## config.mk

```make
export PLATFORM = asap7
export DESIGN_NAME = fetch_ctrl
export DESIGN_NICKNAME = d
export VERILOG_FILES = /design/src/rtl/fetch_pkg.sv /design/src/rtl/fetch_redirect_buf.sv /design/src/rtl/fetch_ctrl.sv
export SDC_FILE = /design/constraint.sdc
export NUM_CORES = 1
export LEC_CHECK = 0
export ABC_CLOCK_PERIOD_IN_PS = 1060
export BUFFER_PORTS_ARGS = -buffer_cell BUFx2_ASAP7_75t_R
export CAP_MARGIN = 20
export CORE_MARGIN = 1.5
export CORE_UTILIZATION = 41
export CORNER = TC
export CTS_BUF_LIST = BUFx8_ASAP7_75t_R
export CTS_CLUSTER_SIZE = 24
export DETAILED_ROUTE_END_ITERATION = 6
export PLACE_DENSITY = 0.65
export SLEW_MARGIN = 10
export SYNTH_ARGS = -nofsm -noshare
export SYNTH_HDL_FRONTEND = slang
export SYNTH_SLANG_ARGS = --single-unit
```

## constraint.sdc

```tcl
# times in ps, capacitances in fF
create_clock -name clk -period 1060 [get_ports clk]
set_input_delay 212 -clock clk [delete_from_list [all_inputs] [get_ports clk]]
set_output_delay 212 -clock clk [all_outputs]
set_load 3 [all_outputs]
```

## src/rtl/fetch_pkg.sv

```systemverilog
// Shared definitions for the instruction fetch controller: state encoding,
// parameter defaults and a small address-alignment helper.
package fetch_pkg;

    typedef enum logic [1:0] {
        IDLE  = 2'd0,
        FETCH = 2'd1,
        HOLD  = 2'd2,
        ERR   = 2'd3
    } state_t;

    localparam logic [31:0] RESET_PC_DEFAULT = 32'h0000_3000;
    localparam int          TIMEOUT_DEFAULT  = 16;

    // Instructions are word aligned; any set low bit in a target is illegal.
    function automatic logic misaligned(input logic [31:0] addr);
        return addr[1:0] != 2'b00;
    endfunction

endpackage

```

## src/rtl/fetch_redirect_buf.sv

```systemverilog
// Pending-redirect register: remembers a branch target requested while no PC
// write was happening, so it can be applied at the next PC write.
module fetch_redirect_buf (
    input  logic        clk,
    input  logic        reset,
    input  logic        br_valid,
    input  logic [31:0] br_target,
    input  logic        pc_we,
    output logic        pending,
    output logic [31:0] target
);

    // A PC write consumes any pending redirect; otherwise the latest branch wins.
    always_ff @(posedge clk or posedge reset) begin
        if (reset) begin
            pending <= 1'b0;
            target  <= 32'h0;
        end else if (pc_we) begin
            pending <= 1'b0;
        end else if (br_valid) begin
            pending <= 1'b1;
            target  <= br_target;
        end
    end

endmodule

```

## src/rtl/fetch_ctrl.sv

```systemverilog
// Instruction fetch controller. Requests instructions, offers them to decode,
// parks a word in a hold register while decode stalls, computes the next PC
// (with a one-instruction delay slot for redirects) and flags fetch errors.
//
// Handshake to decode: an instruction is offered when instr_valid=1 and is
// accepted in any cycle where instr_valid=1 and stall_d=0; the offered word
// must stay stable until accepted, which the hold register guarantees.
module fetch_ctrl
    import fetch_pkg::*;
#(
    parameter logic [31:0] RESET_PC = RESET_PC_DEFAULT,
    parameter int          TIMEOUT  = TIMEOUT_DEFAULT
) (
    input  logic        clk,
    input  logic        reset,
    input  logic [31:0] pc_in,
    input  logic [31:0] instr_in,
    input  logic        im_ready,
    input  logic        stall_d,
    input  logic        br_valid,
    input  logic [31:0] br_target,
    output logic        im_req,
    output logic        pc_we,
    output logic [31:0] npc,
    output logic        instr_valid,
    output logic [31:0] instr_out,
    output logic        fetch_err,
    output logic [31:0] fetch_cnt,
    output state_t      dbg_state
);

    state_t      state;
    state_t      state_nxt;
    logic [31:0] hold_q;
    logic [15:0] wait_cnt;
    logic        latch_hold;
    logic        bad_br;
    logic        redir_pending;
    logic [31:0] redir_target;

    assign bad_br    = br_valid && misaligned(br_target);
    assign dbg_state = state;

    fetch_redirect_buf u_redirect (
        .clk      (clk),
        .reset    (reset),
        .br_valid (br_valid),
        .br_target(br_target),
        .pc_we    (pc_we),
        .pending  (redir_pending),
        .target   (redir_target)
    );

    // State register.
    always_ff @(posedge clk or posedge reset) begin
        if (reset) state <= IDLE;
        else       state <= state_nxt;
    end

    // Next-state and per-state outputs; a bad branch target wins over everything.
    always_comb begin
        state_nxt   = state;
        im_req      = 1'b0;
        instr_valid = 1'b0;
        instr_out   = 32'h0;
        pc_we       = 1'b0;
        latch_hold  = 1'b0;
        case (state)
            IDLE: begin
                state_nxt = bad_br ? ERR : FETCH;
            end
            FETCH: begin
                im_req      = 1'b1;
                instr_valid = im_ready;
                instr_out   = instr_in;
                if (bad_br) begin
                    state_nxt = ERR;
                end else if (im_ready) begin
                    if (!stall_d) begin
                        pc_we = 1'b1;
                    end else begin
                        latch_hold = 1'b1;
                        state_nxt  = HOLD;
                    end
                end else if (wait_cnt == 16'(TIMEOUT - 1)) begin
                    state_nxt = ERR;
                end
            end
            HOLD: begin
                instr_valid = 1'b1;
                instr_out   = hold_q;
                if (bad_br) begin
                    state_nxt = ERR;
                end else if (!stall_d) begin
                    pc_we     = 1'b1;
                    state_nxt = FETCH;
                end
            end
            ERR: begin
                state_nxt = ERR;
            end
            default: begin
                state_nxt = IDLE;
            end
        endcase
    end

    // Next PC: a redirect this cycle beats a pending one, which beats sequential.
    always_comb begin
        if (reset)              npc = RESET_PC;
        else if (br_valid)      npc = br_target;
        else if (redir_pending) npc = redir_target;
        else                    npc = pc_in + 32'd4;
    end

    // Consecutive memory-wait cycles while fetching; cleared otherwise.
    always_ff @(posedge clk or posedge reset) begin
        if (reset)                       wait_cnt <= 16'h0;
        else if (state == FETCH && !im_ready) wait_cnt <= wait_cnt + 16'd1;
        else                             wait_cnt <= 16'h0;
    end

    // Hold register captures the word decode could not take.
    always_ff @(posedge clk or posedge reset) begin
        if (reset)           hold_q <= 32'h0;
        else if (latch_hold) hold_q <= instr_in;
    end

    // Accepted-instruction counter, free running with natural wrap.
    always_ff @(posedge clk or posedge reset) begin
        if (reset)      fetch_cnt <= 32'h0;
        else if (pc_we) fetch_cnt <= fetch_cnt + 32'd1;
    end

    // Sticky error flag, set on any transition into the error state.
    always_ff @(posedge clk or posedge reset) begin
        if (reset)                 fetch_err <= 1'b0;
        else if (state_nxt == ERR) fetch_err <= 1'b1;
    end

endmodule

```

## asap7_excerpts/config.mk

```make
# Excerpt of asap7/config.mk
# The design's config.mk overrides what is set with ?=.
export DONT_USE_CELLS          = *x1p*_ASAP7* *xp*_ASAP7*
export DONT_USE_CELLS          += SDF* ICG*
export IO_PLACER_H             ?= M4
export IO_PLACER_V             ?= M5
export PLACE_DENSITY ?= 0.60
export MIN_ROUTING_LAYER       ?= M2
export MIN_CLK_ROUTING_LAYER   ?= M4
export MAX_ROUTING_LAYER       ?= M7
```

## asap7_excerpts/tech.lef

```lef
# Excerpt of asap7/lef/asap7_tech_1x_201209.lef
LAYER M2
  TYPE ROUTING ;
  DIRECTION HORIZONTAL ;
  WIDTH 0.018 ;
  PITCH 0.045 0.036 ;
END M2
LAYER M3
  TYPE ROUTING ;
  DIRECTION VERTICAL ;
  PITCH 0.036 ;
  WIDTH 0.018 ;
END M3
LAYER M4
  TYPE ROUTING ;
  DIRECTION HORIZONTAL ;
  PITCH 0.048 ;
  WIDTH 0.024 ;
END M4
LAYER M5
  TYPE ROUTING ;
  DIRECTION VERTICAL ;
  PITCH 0.048 ;
  WIDTH 0.024 ;
END M5
LAYER M6
  TYPE ROUTING ;
  DIRECTION HORIZONTAL ;
  PITCH 0.064 ;
  WIDTH 0.032 ;
END M6
LAYER M7
  TYPE ROUTING ;
  DIRECTION VERTICAL ;
  PITCH 0.064 ;
  WIDTH 0.032 ;
  TYPE ROUTING ;
  DIRECTION VERTICAL ;
END M7
# Excerpt of asap7/lef/asap7sc7p5t_28_R_1x_220121a.lef
SITE asap7sc7p5t
  CLASS CORE ;
  SIZE 0.054 BY 0.270 ;
END asap7sc7p5t
```

## asap7_excerpts/setRC.tcl

```tcl
# Excerpt of asap7/setRC.tcl
# kohm/um and fF/um, for estimates until the routed wires are extracted.
set_layer_rc -layer M2 -resistance 4.62311E-02 -capacitance 1.84542E-01
set_layer_rc -layer M3 -resistance 3.63251E-02 -capacitance 1.53955E-01
set_layer_rc -layer M4 -resistance 2.03083E-02 -capacitance 1.89434E-01
set_layer_rc -layer M5 -resistance 1.93005E-02 -capacitance 1.71593E-01
set_layer_rc -layer M6 -resistance 1.18619E-02 -capacitance 1.76146E-01
set_layer_rc -layer M7 -resistance 1.25311E-02 -capacitance 1.47030E-01
set_wire_rc -signal -resistance 3.23151E-02 -capacitance 1.73323E-01
set_wire_rc -clock -resistance 5.13971E-02 -capacitance 1.44549E-01
```

## asap7_excerpts/cells.lib

```liberty
/* Excerpt of the cell library that the flow read, with its values unchanged. Cells: for some kinds
   of gate, the type with the most total area after synthesis (run 1). It also covers part of the
   worst setup path after synthesis (run 1). Some of that path's arcs have their delay table, with
   only the index points near the path's slews and loads. Of an arc's conditions, only those that
   set its delay on the path are kept. All files have the units and conditions of the first.
   Everything else is left out. */
/* asap7/lib/NLDM/asap7sc7p5t_AO_RVT_TT_nldm_211120.lib.gz */
library (asap7sc7p5t_AO_RVT_TT_nldm_211120) {
  delay_model : table_lookup;
  capacitive_load_unit (1,ff);
  leakage_power_unit : "1pW";
  time_unit : "1ps";
  voltage_unit : "1V";
  input_threshold_pct_fall : 50;
  input_threshold_pct_rise : 50;
  nom_temperature : 25;
  nom_voltage : 0.7;
  output_threshold_pct_fall : 50;
  output_threshold_pct_rise : 50;
  slew_lower_threshold_pct_fall : 10;
  slew_lower_threshold_pct_rise : 10;
  slew_upper_threshold_pct_fall : 90;
  slew_upper_threshold_pct_rise : 90;
  operating_conditions (PVT_0P7V_25C) {
    process : 1;
    temperature : 25;
    voltage : 0.7;
  }
  cell (AO22x1_ASAP7_75t_R) {
    area : 0.13122;
    leakage_power () {
      value : 109.675;
    }
    pin (Y) {
      direction : output;
      function : "(A1 * A2) + (B1 * B2)";
    }
    pin (A1) {
      direction : input;
      capacitance : 0.373286;
    }
    pin (A2) {
      direction : input;
      capacitance : 0.408576;
    }
    pin (B1) {
      direction : input;
      capacitance : 0.396932;
    }
    pin (B2) {
      direction : input;
      capacitance : 0.423442;
    }
  }
}
/* asap7/lib/NLDM/asap7sc7p5t_INVBUF_RVT_TT_nldm_220122.lib.gz */
library (asap7sc7p5t_INVBUF_RVT_TT_nldm_211120) {
  lu_table_template (delay_template_7x7_x1) {
    variable_1 : input_net_transition;
    variable_2 : total_output_net_capacitance;
  }
  cell (BUFx2_ASAP7_75t_R) {
    area : 0.0729;
    pin (Y) {
      direction : output;
      function : "A";
      timing () {
        related_pin : "A";
        timing_sense : positive_unate;
        timing_type : combinational;
        cell_rise (delay_template_7x7_x1) {
          index_1 ("5, 10, 20");
          index_2 ("5.76, 11.52");
          values ( \
            "26.5415, 38.1179", \
            "28.3809, 39.8884", \
            "31.5351, 43.0399" \
          );
        }
      }
    }
    pin (A) {
      direction : input;
      capacitance : 0.534279;
    }
  }
  cell (BUFx3_ASAP7_75t_R) {
    area : 0.08748;
    pin (Y) {
      direction : output;
      function : "A";
      timing () {
        related_pin : "A";
        timing_sense : positive_unate;
        timing_type : combinational;
        cell_fall (delay_template_7x7_x1) {
          index_1 ("10, 20, 40, 80");
          index_2 ("46.08, 92.16");
          values ( \
            "68.7655, 118.733", \
            "72.2073, 122.171", \
            "78.6843, 128.637", \
            "88.0221, 137.98" \
          );
        }
      }
    }
    pin (A) {
      direction : input;
      capacitance : 0.62959;
    }
  }
  cell (INVx1_ASAP7_75t_R) {
    area : 0.04374;
    pin (Y) {
      direction : output;
      function : "!A";
      timing () {
        related_pin : "A";
        timing_sense : negative_unate;
        timing_type : combinational;
        cell_fall (delay_template_7x7_x1) {
          index_1 ("20, 40, 80");
          index_2 ("1.44, 2.88, 5.76");
          values ( \
            "13.3743, 18.4017, 27.697", \
            "17.8226, 24.5832, 35.049", \
            "23.7179, 33.1966, 47.1425" \
          );
        }
      }
    }
    pin (A) {
      direction : input;
      capacitance : 0.619928;
    }
  }
}
/* asap7/lib/NLDM/asap7sc7p5t_OA_RVT_TT_nldm_211120.lib.gz */
library (asap7sc7p5t_OA_RVT_TT_nldm_211120) {
  lu_table_template (delay_template_7x7_x1) {
    variable_1 : input_net_transition;
    variable_2 : total_output_net_capacitance;
  }
  cell (OA211x2_ASAP7_75t_R) {
    area : 0.11664;
    pin (Y) {
      direction : output;
      function : "(A1 * B * C) + (A2 * B * C)";
      timing () {
        related_pin : "C";
        timing_sense : positive_unate;
        timing_type : combinational;
        when : "(A1 * A2 * B)";
        cell_fall (delay_template_7x7_x1) {
          index_1 ("160, 320");
          index_2 ("1.44, 2.88, 5.76");
          values ( \
            "86.499, 91.0953, 98.195", \
            "118.42, 123.889, 131.769" \
          );
        }
      }
    }
    pin (A1) {
      direction : input;
      capacitance : 0.488092;
    }
    pin (A2) {
      direction : input;
      capacitance : 0.516908;
    }
    pin (B) {
      direction : input;
      capacitance : 0.393812;
    }
    pin (C) {
      direction : input;
      capacitance : 0.404454;
    }
  }
  cell (OA21x2_ASAP7_75t_R) {
    area : 0.10206;
    leakage_power () {
      value : 177.822;
    }
    pin (Y) {
      direction : output;
      function : "(A1 * B) + (A2 * B)";
    }
    pin (A1) {
      direction : input;
      capacitance : 0.554684;
    }
    pin (A2) {
      direction : input;
      capacitance : 0.584891;
    }
    pin (B) {
      direction : input;
      capacitance : 0.572654;
    }
  }
}
/* asap7/lib/NLDM/asap7sc7p5t_SEQ_RVT_TT_nldm_220123.lib */
library (asap7sc7p5t_SEQ_RVT_TT_nldm_220123) {
  cell (DFFASRHQNx1_ASAP7_75t_R) {
    area : 0.37908;
    leakage_power () {
      value : 288.555;
    }
    pin (QN) {
      direction : output;
      function : "IQN";
    }
    pin (CLK) {
      direction : input;
      capacitance : 0.462899;
    }
    pin (D) {
      direction : input;
      capacitance : 0.561679;
    }
    pin (RESETN) {
      direction : input;
      capacitance : 0.73979;
    }
    pin (SETN) {
      direction : input;
      capacitance : 1.07945;
    }
    ff (IQN,IQNN) {
      clear : "!SETN";
      clocked_on : "CLK";
      next_state : "!D";
      preset : "!RESETN";
    }
  }
}
/* asap7/lib/NLDM/asap7sc7p5t_SIMPLE_RVT_TT_nldm_211120.lib.gz */
library (asap7sc7p5t_SIMPLE_RVT_TT_nldm_211120) {
  cell (NAND2x1_ASAP7_75t_R) {
    area : 0.08748;
    leakage_power () {
      value : 91.2355;
    }
    pin (Y) {
      direction : output;
      function : "(!A) + (!B)";
    }
    pin (A) {
      direction : input;
      capacitance : 0.990183;
    }
    pin (B) {
      direction : input;
      capacitance : 0.990331;
    }
  }
  cell (XNOR2x2_ASAP7_75t_R) {
    area : 0.16038;
    leakage_power () {
      value : 236.537;
    }
    pin (Y) {
      direction : output;
      function : "(A * B) + (!A * !B)";
    }
    pin (A) {
      direction : input;
      capacitance : 0.972655;
    }
    pin (B) {
      direction : input;
      capacitance : 0.940348;
    }
  }
}
```

* After elaboration in Yosys (flattened, before gate mapping)
Index checks and enable logic that the tools add are counted.
** Cells by class
- Add/subtract/negate cells :: 3
- Equal/unequal tests :: 5
- Reductions and logical operators :: 7
- Bitwise operators :: 1
- Multiplexer cells :: 26
** Operators by type and width (count)
- $mux W32 :: 3
- $pmux W32 S2 :: 1
- $add A32 B1 Y32 const B :: 1
- $add A32 B3 Y32 const B :: 1
- $add A16 B1 Y16 const B :: 1
- $eq A16 B4 Y1 const B :: 1
- $mux W16 :: 1
- $mux W2 :: 7
- $mux W1 :: 11
- $pmux W2 S4 :: 1
- $eq A2 B2 Y1 const B :: 3
- $pmux W1 S2 :: 2
- $reduce_bool A2 Y1 :: 2
- $eq A2 B1 Y1 const B :: 1
- $logic_and A1 B1 Y1 :: 2
- $logic_not A2 Y1 :: 1
- $reduce_and A2 Y1 :: 1
- $logic_not A1 Y1 :: 1
- $not A1 Y1 :: 1
** Word-level totals
- Output and inout bits :: 102
- Bits in registers :: 116

* Depth between registers and ports, before layout
Gate-level depths: netlist (run 1).
- Depth after elaboration :: 6
- Depth in mapped cells :: 9

* Hierarchy
Synthesis (run 1) repeated with hierarchy kept, for this count alone.
** Second synthesis, totals
- Cells, all modules :: 745
- Area, all modules :: 103.387 µm²
** By module, submodules not included
- fetch_ctrl :: sequential area each 31.464 µm², area each 81.838 µm², times used 1, cells an instance 600
- fetch_redirect_buf :: sequential area each 12.510 µm², area each 21.549 µm², times used 1, cells an instance 145

* Least setup slack after synthesis (run 1)
Ideal clock, no wire load.
- Kind :: in2out
- Start :: input reset
- End :: output npc[29]
- Arrival :: 486.9 ps
- Cell stages on the path :: 4
- Path slack :: 361.1 ps
- Path through :: BUFx2 INVx1 BUFx3 OA211x2
** On the way
- Word-level cells in the longest chain between the ends :: 1
** Ends and longest elaborated chain
- start: declaration :: line fetch_ctrl.sv:15 : input logic reset,
- $mux W32 :: line fetch_ctrl.sv:110 : if (reset) npc = RESET_PC;
- end: declaration :: line fetch_ctrl.sv:24 : output logic [31:0] npc,
Every way passes these cells.

* Worst setup path after layout (run 1)
- Start :: input pc_in[2]
- End :: output npc[31]
** On the way
- Word-level cells in the longest chain between the ends :: 4
** Ends and longest elaborated chain
- start: declaration :: line fetch_ctrl.sv:16 : input logic [31:0] pc_in,
- $add A32 B3 Y32 :: line fetch_ctrl.sv:113 : else npc = pc_in + 32'd4;
- $mux W32 :: line fetch_ctrl.sv:112 : else if (redir_pending) npc = redir_target;
- $mux W32 :: line fetch_ctrl.sv:111 : else if (br_valid) npc = br_target;
- $mux W32 :: line fetch_ctrl.sv:110
Every way passes these cells.

* The excerpt's cells in the synthesized netlist (run 1)
** Instances and area
- DFFASRHQNx1 :: count 116, area 43.973 µm²
- OA21x2 :: count 77, area 7.859 µm²
- NAND2x1 :: count 83, area 7.261 µm²
- XNOR2x2 :: count 30, area 4.811 µm²
- AO22x1 :: count 34, area 4.461 µm²
- INVx1 :: count 84, area 3.674 µm²
- BUFx2 :: count 38, area 2.770 µm²
- OA211x2 :: count 23, area 2.683 µm²
- BUFx3 :: count 3, area 0.262 µm²
- other types (23) :: count 242, area 25.486 µm²
- total :: count 730, area 103.241 µm²

* Slew, load and delay along the worst setup path after synthesis (run 1)
Ideal clock, no wire load.
** Launch
- Kind :: in2out
- Arrival at the input port :: 212.0 ps
** Arcs
- BUFx2 :: timing arc A to Y, transitions rise to rise, input transition 0.0 ps, load 5.99 fF, cell delay 25.2 ps
- INVx1 :: timing arc A to Y, transitions rise to fall, input transition 29.9 ps, load 4.23 fF, cell delay 26.1 ps
- BUFx3 :: timing arc A to Y, transitions fall to fall, input transition 33.5 ps, load 89.16 fF, cell delay 123.3 ps
- OA211x2 :: timing arc C to Y, transitions fall to fall, input transition 203.5 ps, load 3.00 fF, cell delay 100.3 ps
** At the end point
- Arrival :: 486.9 ps
- Data required time :: 848.0 ps
- Path slack :: 361.1 ps

==> results of run 1 <==
==> state kept, by name, indices dropped and copies added (netlist names) <==
register,count
dbg_state,2
fetch_cnt,32
fetch_err,1
hold_q,32
u_redirect.pending,1
u_redirect.target,32
wait_cnt,16
==> stage by stage <==
stage	total power [uW]	area, sq um
after floorplan	167.6	108.3
after global placement	186.4	123.6
after detailed placement	186.6	123.6
after CTS	310.2	128.2
after global routing	317.9	128.2
final	307.5	128.2
==> worst reg2reg max path: cells and delay by family (launching register included) <==
family	cells	stage delay [ps]
AOI/OAI and AO/OA	1	26
xor gates and xnor gates	1	31
buffers and inverters	2	52
DFF	1	65
and+or+nand+nor	3	190
==> how the worst max path moves through the flow <==
stage	cells past startpoint	slack [ps]	end
finish	8	333	npc[31]
global route	8	323	npc[31]
CTS	8	332	npc[31]
global placement	8	335	npc[31]
floorplan	4	361	npc[29]
detailed placement	8	332	npc[31]
==> placed cells by master (no fill, tap or decap), drive strengths merged <==
cell | netlist | layout
INV | 85 | 98
OA211 | 23 | 23
AO32 | 3 | 3
NOR2 | 7 | 7
OAI21 | 11 | 11
NAND2 | 83 | 83
OR3 | 35 | 35
OR5 | 6 | 6
AND4 | 13 | 13
AO221 | 1 | 1
AOI21 | 15 | 15
XOR2 | 17 | 17
OA21 | 77 | 77
AO21 | 40 | 40
CKINVDC | 0 | 1
OR2 | 12 | 12
BUF | 44 | 227
AND5 | 6 | 6
TIEHI | 1 | 116
AO22 | 34 | 34
DFFASRHQN | 116 | 116
AND3 | 30 | 30
AND2 | 20 | 20
OR4 | 13 | 13
XNOR2 | 38 | 38
==> layout make-up <==
cell class | count | area, sq um
inverters | 85 | 3.776
clock buffers | 18 | 3.149
fillers | 1391 | 119.6
clock inverters | 14 | 1.487
tie cells | 116 | 5.074
repair buffers | 209 | 15.34
flip-flops and latches | 116 | 43.97
multi-input cells | 484 | 52.02
well taps | 116 | 3.383
==> layer usage <==
layer	wire, microns	GRT usage	up-vias
M7	0	0	-
M6	0	0	0
M2	932	0.1804	4285
M5	88	0.02443	0
M3	999	0.1356	463
M1	-	-	2960
M4	299	0.04541	95
==> logic make-up (layout without fill, tap and decap cells) <==
logic type,Yosys count,in the layout,share of synthesized area
other cells,1,116,0.0004237
buf+inv,129,326,0.06976
simple gates,225,225,0.2038
flops,116,116,0.4259
xor+xnor,55,55,0.08671
compound gates,204,204,0.2134
==> power groups by stage <==
stage,registers (uW),logic (uW),clock network [uW]
floorplan,123,44.8,0
global placement,124,62.6,0
detailed placement,124,62.8,0
CTS,121,63.1,126
global route,122,66.2,130
finish,121,62.7,123
==> results.yml, run 1 <==
status:
  status: "finished, final reports clean"
timing:
  hold_viol: 0
  fin_crit_sh: 0.6860
  min_period_ps: 727.2
  max_freq_mhz: 1375
  finalSetupTns_ps: 0
  whs_ps: 69.86
  setup_violations: 0
  finalClockSkew_ps: 8.379
  slew_viol_final: 0
  rsz0062_at_grt: "false"
  tightest_slew_ps: 223.0
  relSlewSlack: 0.3031
  setup_slack_ps: 332.8
finish:
  drive_gt1_frac: 0.4098
  layout.nets: 1130
  stdcell_count: 1158
  antenna_cells: 0
  area_growth_pct: 24.18
  post-route-util: 0.5174
power:
  power_switching_uw: 98.08
  power_frac_comb: 0.204
  swShare: 0.3190
  seqPwrFrac: 0.395
  power.internal_uw: 209.3
  p_clk_frac: 0.401
  p_leak_uw: 0.09453
  p_per_area_nw_per_um2: 2398
  irDropWorstVdd_uv: 803.3
synthesis:
  synth_area_leaders: "DFFASRHQNx1 43%, OA21x2 7.6%, NAND2x1 7.0%"
  synth_area_sq_um: 103.2
  synth.top_cell.area_share: 0.4259
  ys_ff_latch: 116
  synthArstFlopShare: 1.000
  syn_inst: 730
  synth_top_area_cell: "DFFASRHQNx1"
  synth_top_flop_cell: "DFFASRHQNx1"
  synth_cell_types: 32
  synth_most_common_cell: "DFFASRHQNx1"
  ys_top_cells_by_count: "116 x DFFASRHQNx1, 84 x INVx1, 83 x NAND2x1, 77 x OA21x2, 40 x AO21x1"
  seq_area_frac_synth: 0.4259
  ys_warn_count: 1
  avgSynthCellArea_sq_um: 0.1414
min_path:
  min_to: "hold_q[8]$_DFFE_PP0P_"
  hold_depth: 2
  min-delay-start: "hold_q[8]$_DFFE_PP0P_"
  min_path_type: "flop to flop"
clock_tree:
  cts_made_buffers: 17
  cts.sinks: 116
  cts_setup_buffers: 0
  cts_resized: 0
  clk_latency_ps: 66
  cts_buffer_depth: 2
  root_buffer: "BUFx8"
  cts_htree_levels: 4
  ctsHoldBuffers: 0
  cts_tree: "built"
  path_clk_slew_ps: 16
critical_path:
  r2r_slack_ps: 677
  path_class: "input port to primary output"
  reg2reg_from: "dbg_state[1]$_DFF_PP0_"
  r2r.worst_path.cells: 7
  cp_slowest_cell: "AND5x2"
  arrival_ps: 515
  critPathBufInv: 2
  crit_family: "simple AND/OR/NAND/NOR gates"
  end_kind: "primary output"
  crit_start: "pc_in[2]"
  reg2reg_to: "fetch_cnt[30]$_DFFE_PP0P_"
  cp_common_cell: "AND5x2"
  slowest_delay_ps: 57
  cp_max_fo: 8
  startpoint_type: "input port"
  cp_data_required_time_ps: 848
  path_cells: "BUFx2, AND4x1, AND5x2, AND5x2, AND5x2, XOR2x1, OA211x2, BUFx2"
detailed_routing:
  first_pass_iters: 4
  wl_per_cell_microns: 2.003
  antenna_left: 0
  via_per_inst: 6.738
  route.detailed.drc: 0
  vias: 7803
  routed_wirelength_microns: 2319
  drtIter0Drc: 152
floorplan:
  die_w_microns: 18.87
  core_sq_um: 247.8
  pin_count: 203
  rows: 58
  die_h_microns: 18.87
  initial_core_util: 0.4167
  die_area_sq_um: 356.0
placed_design:
  pre_cts_ws_ps: 332.4
  port-buffer-count: 202
  place_inst: 1126
  gp_congestion: 0.5487
  dpl.hpwl_microns: 1715
global_route:
  grt_pass1_wl_microns: 3687
  grt_max_degree: 80
  track_usage: 0.07767
  overflow: 0
  grt_pass1_vias: 7045
job:
  max_cap_violations: 0
(Power assumes the default switching activity.)
==> run 2: changes to the inputs <==
- ABC_AREA: default -> 1
- ABC_CLOCK_PERIOD_IN_PS: 1060 -> 730
- PLACE_DENSITY: 0.65 -> default
- clock period: 1060 -> 730 ps (I/O delays scaled with it)
==> results.yml, run 2 <==
status:
  status: "finished, final reports clean"
critical_path:
  path_cells: "BUFx2, NAND2x1, NOR2x1, NAND2x1, NOR2x1, NAND2x1, AND2x2, OAI21x1, AOI21x1, BUFx2"
  r2r.worst_path.cells: 8
  startpoint_type: "input port"
  arrival_ps: 421
  cp_slowest_cell: "NAND2x1"
  crit_family: "simple AND/OR/NAND/NOR gates"
  r2r_slack_ps: 284
  cp_common_cell: "NAND2x1"
  reg2reg_to: "u_redirect.target[27]$_DFFE_PP0P_"
  slowest_delay_ps: 48
  end_kind: "primary output"
  path_class: "input port to primary output"
  cp_data_required_time_ps: 584
  cp_max_fo: 6
  critPathBufInv: 2
  reg2reg_from: "dbg_state[1]$_DFF_PP0_"
finish:
  mostFrequentLayoutCells: "202 x BUFx2, 127 x INVx1, 117 x NAND2x1"
  design_area_sq_um: 144.6
  antenna_cells: 0
  drive_gt1_frac: 0.2974
  layout.nets: 1342
  layout_commonest_cell: "BUFx2"
  reg_top3: "fetch_cnt (32), hold_q (32), u_redirect.target (32)"
  area_growth_pct: 20.83
  fillers: 1621
floorplan:
  die_area_sq_um: 403.4
  rows: 62
  initial_core_util: 0.4190
  core_sq_um: 285.7
  die_w_microns: 20.09
  pin_count: 203
  die_h_microns: 20.09
synthesis:
  avgSynthCellArea_sq_um: 0.1272
  ys_top_cells_by_count: "125 x INVx1, 117 x NAND2x1, 116 x DFFASRHQNx1, 103 x NOR2x1, 82 x AO21x1"
  ys_ff_latch: 116
  seq_area_frac_synth: 0.3674
  synth_top_flop_cell: "DFFASRHQNx1"
  synth_area_sq_um: 119.7
  synth_most_common_cell: "INVx1"
  synth_top_area_cell: "DFFASRHQNx1"
  synth_area_leaders: "DFFASRHQNx1 37%, NAND2x1 8.6%, NOR2x1 7.5%"
  synthArstFlopShare: 1.000
  synth_cell_types: 33
  ys_warn_count: 1
  syn_inst: 941
  synth.top_cell.area_share: 0.3674
job:
  max_cap_violations: 0
clock_tree:
  ctsHoldBuffers: 0
  cts_resized: 0
  cts_htree_levels: 4
  cts_setup_buffers: 0
  clk_latency_ps: 64
  cts.sinks: 116
  cts_made_buffers: 17
  root_buffer: "BUFx8"
  path_clk_slew_ps: 17
  cts_tree: "built"
  cts_buffer_depth: 2
power:
  p_leak_uw: 0.1075
  p_per_area_nw_per_um2: 2807
  irDropWorstVdd_uv: 1012
detailed_routing:
  via_per_inst: 6.729
  first_pass_iters: 2
  antenna_left: 0
  route.detailed.drc: 0
  drtIter0Drc: 199
  vias: 9272
  wl_per_cell_microns: 2.128
  routed_wirelength_microns: 2932
placed_design:
  port-buffer-count: 202
  gp_congestion: 0.5768
  placed_cell_area_sq_um: 140.3
  dpl.hpwl_microns: 2192
timing:
  finalSetupTns_ps: 0
  relSlewSlack: 0.2278
  fin_crit_sh: 0.7762
  hold_viol: 0
  tightest_slew_ps: 247.1
  max_freq_mhz: 1765
  rsz0062_at_grt: "false"
  setup_violations: 0
  whs_ps: 55.48
  slew_viol_final: 0
  finalClockSkew_ps: 4.904
  min_period_ps: 566.6
min_path:
  hold_depth: 1
  min_path_type: "flop to flop"
  min-delay-start: "fetch_err$_DFFE_PP0P_"
  min_to: "fetch_err$_DFFE_PP0P_"
global_route:
  grt_pass1_wl_microns: 4490
  track_usage: 0.08683
  grt_max_degree: 96
  overflow: 0
  grt_pass1_vias: 8424
==> run 2: stage by stage <==
step | power (uW) | setup WS [ps] | utilization | std cells
finish | 405.9 | 163.4 | 0.5063 | 1378
floorplan | 209.5 | 114.5 | - | 1056
detailed placement | 234.5 | 163.3 | 0.4913 | 1346
global route | 420.0 | 152.2 | 0.5063 | 1378
global placement | 234.3 | 165.1 | 0.4913 | 1346
CTS | 410.0 | 163.0 | 0.5063 | 1378
==> run 2: cells by family (layout without fill, tap and decap cells) <==
logic type	count (synthesis)	count (layout)	synth area share
flops	116	116	0.3674
buf+inv	174	372	0.07748
compound gates	236	236	0.2095
other cells	1	116	0.0003655
xor+xnor	39	39	0.05226
simple gates	375	375	0.2930
==> run 2: per-layer routing <==
metal / share of wire / track usage / up-vias / wire length [microns]
M4: 0.11 / 0.03767 / 125 / 308
M6: 0 / 0 / 0 / 0
M3: 0.44 / 0.1625 / 515 / 1304
M2: 0.41 / 0.2010 / 5079 / 1194
M7: 0 / 0 / - / 0
M1: - / - / 3551 / -
M5: 0.042 / 0.02604 / 2 / 124
==> run 2: layout make-up <==
| class | instances | area, sq um | area share |
|---|---|---|---|
| Multi-Input combinational cell | 650 | 66.40 | 0.4591 |
| Sequential cell | 116 | 43.97 | 0.3041 |
| Timing Repair Buffer | 210 | 15.48 | 0.1071 |
| Inverter | 130 | 5.803 | 0.04013 |
| Tie cell | 116 | 5.074 | 0.03508 |
| Tap cell | 124 | 3.616 | 0.02500 |
| Clock buffer | 20 | 3.499 | 0.02420 |
| Clock inverter | 12 | 0.7727 | 0.005343 |
==> run 2: worst max path at each step <==
stage	cells past startpoint	endpoint	slack, ps	start
floorplan	4	npc[2]	115	reset
global placement	10	npc[22]	165	pc_in[2]
detailed placement	10	npc[22]	163	pc_in[2]
CTS	10	npc[22]	163	pc_in[2]
global route	10	npc[22]	152	pc_in[2]
finish	10	npc[22]	163	pc_in[2]
==> run 2: power by group <==
| group | leakage [uW] | internal [uW] | switching (uW) | total (uW) |
|---|---|---|---|---|
| clock network | 0.00552 | 97.0 | 77.6 | 175 |
| logic | 0.0833 | 34.8 | 47.8 | 82.7 |
| registers | 0.0187 | 143 | 5.33 | 149 |
| total | 0.107 | 275 | 131 | 406 |
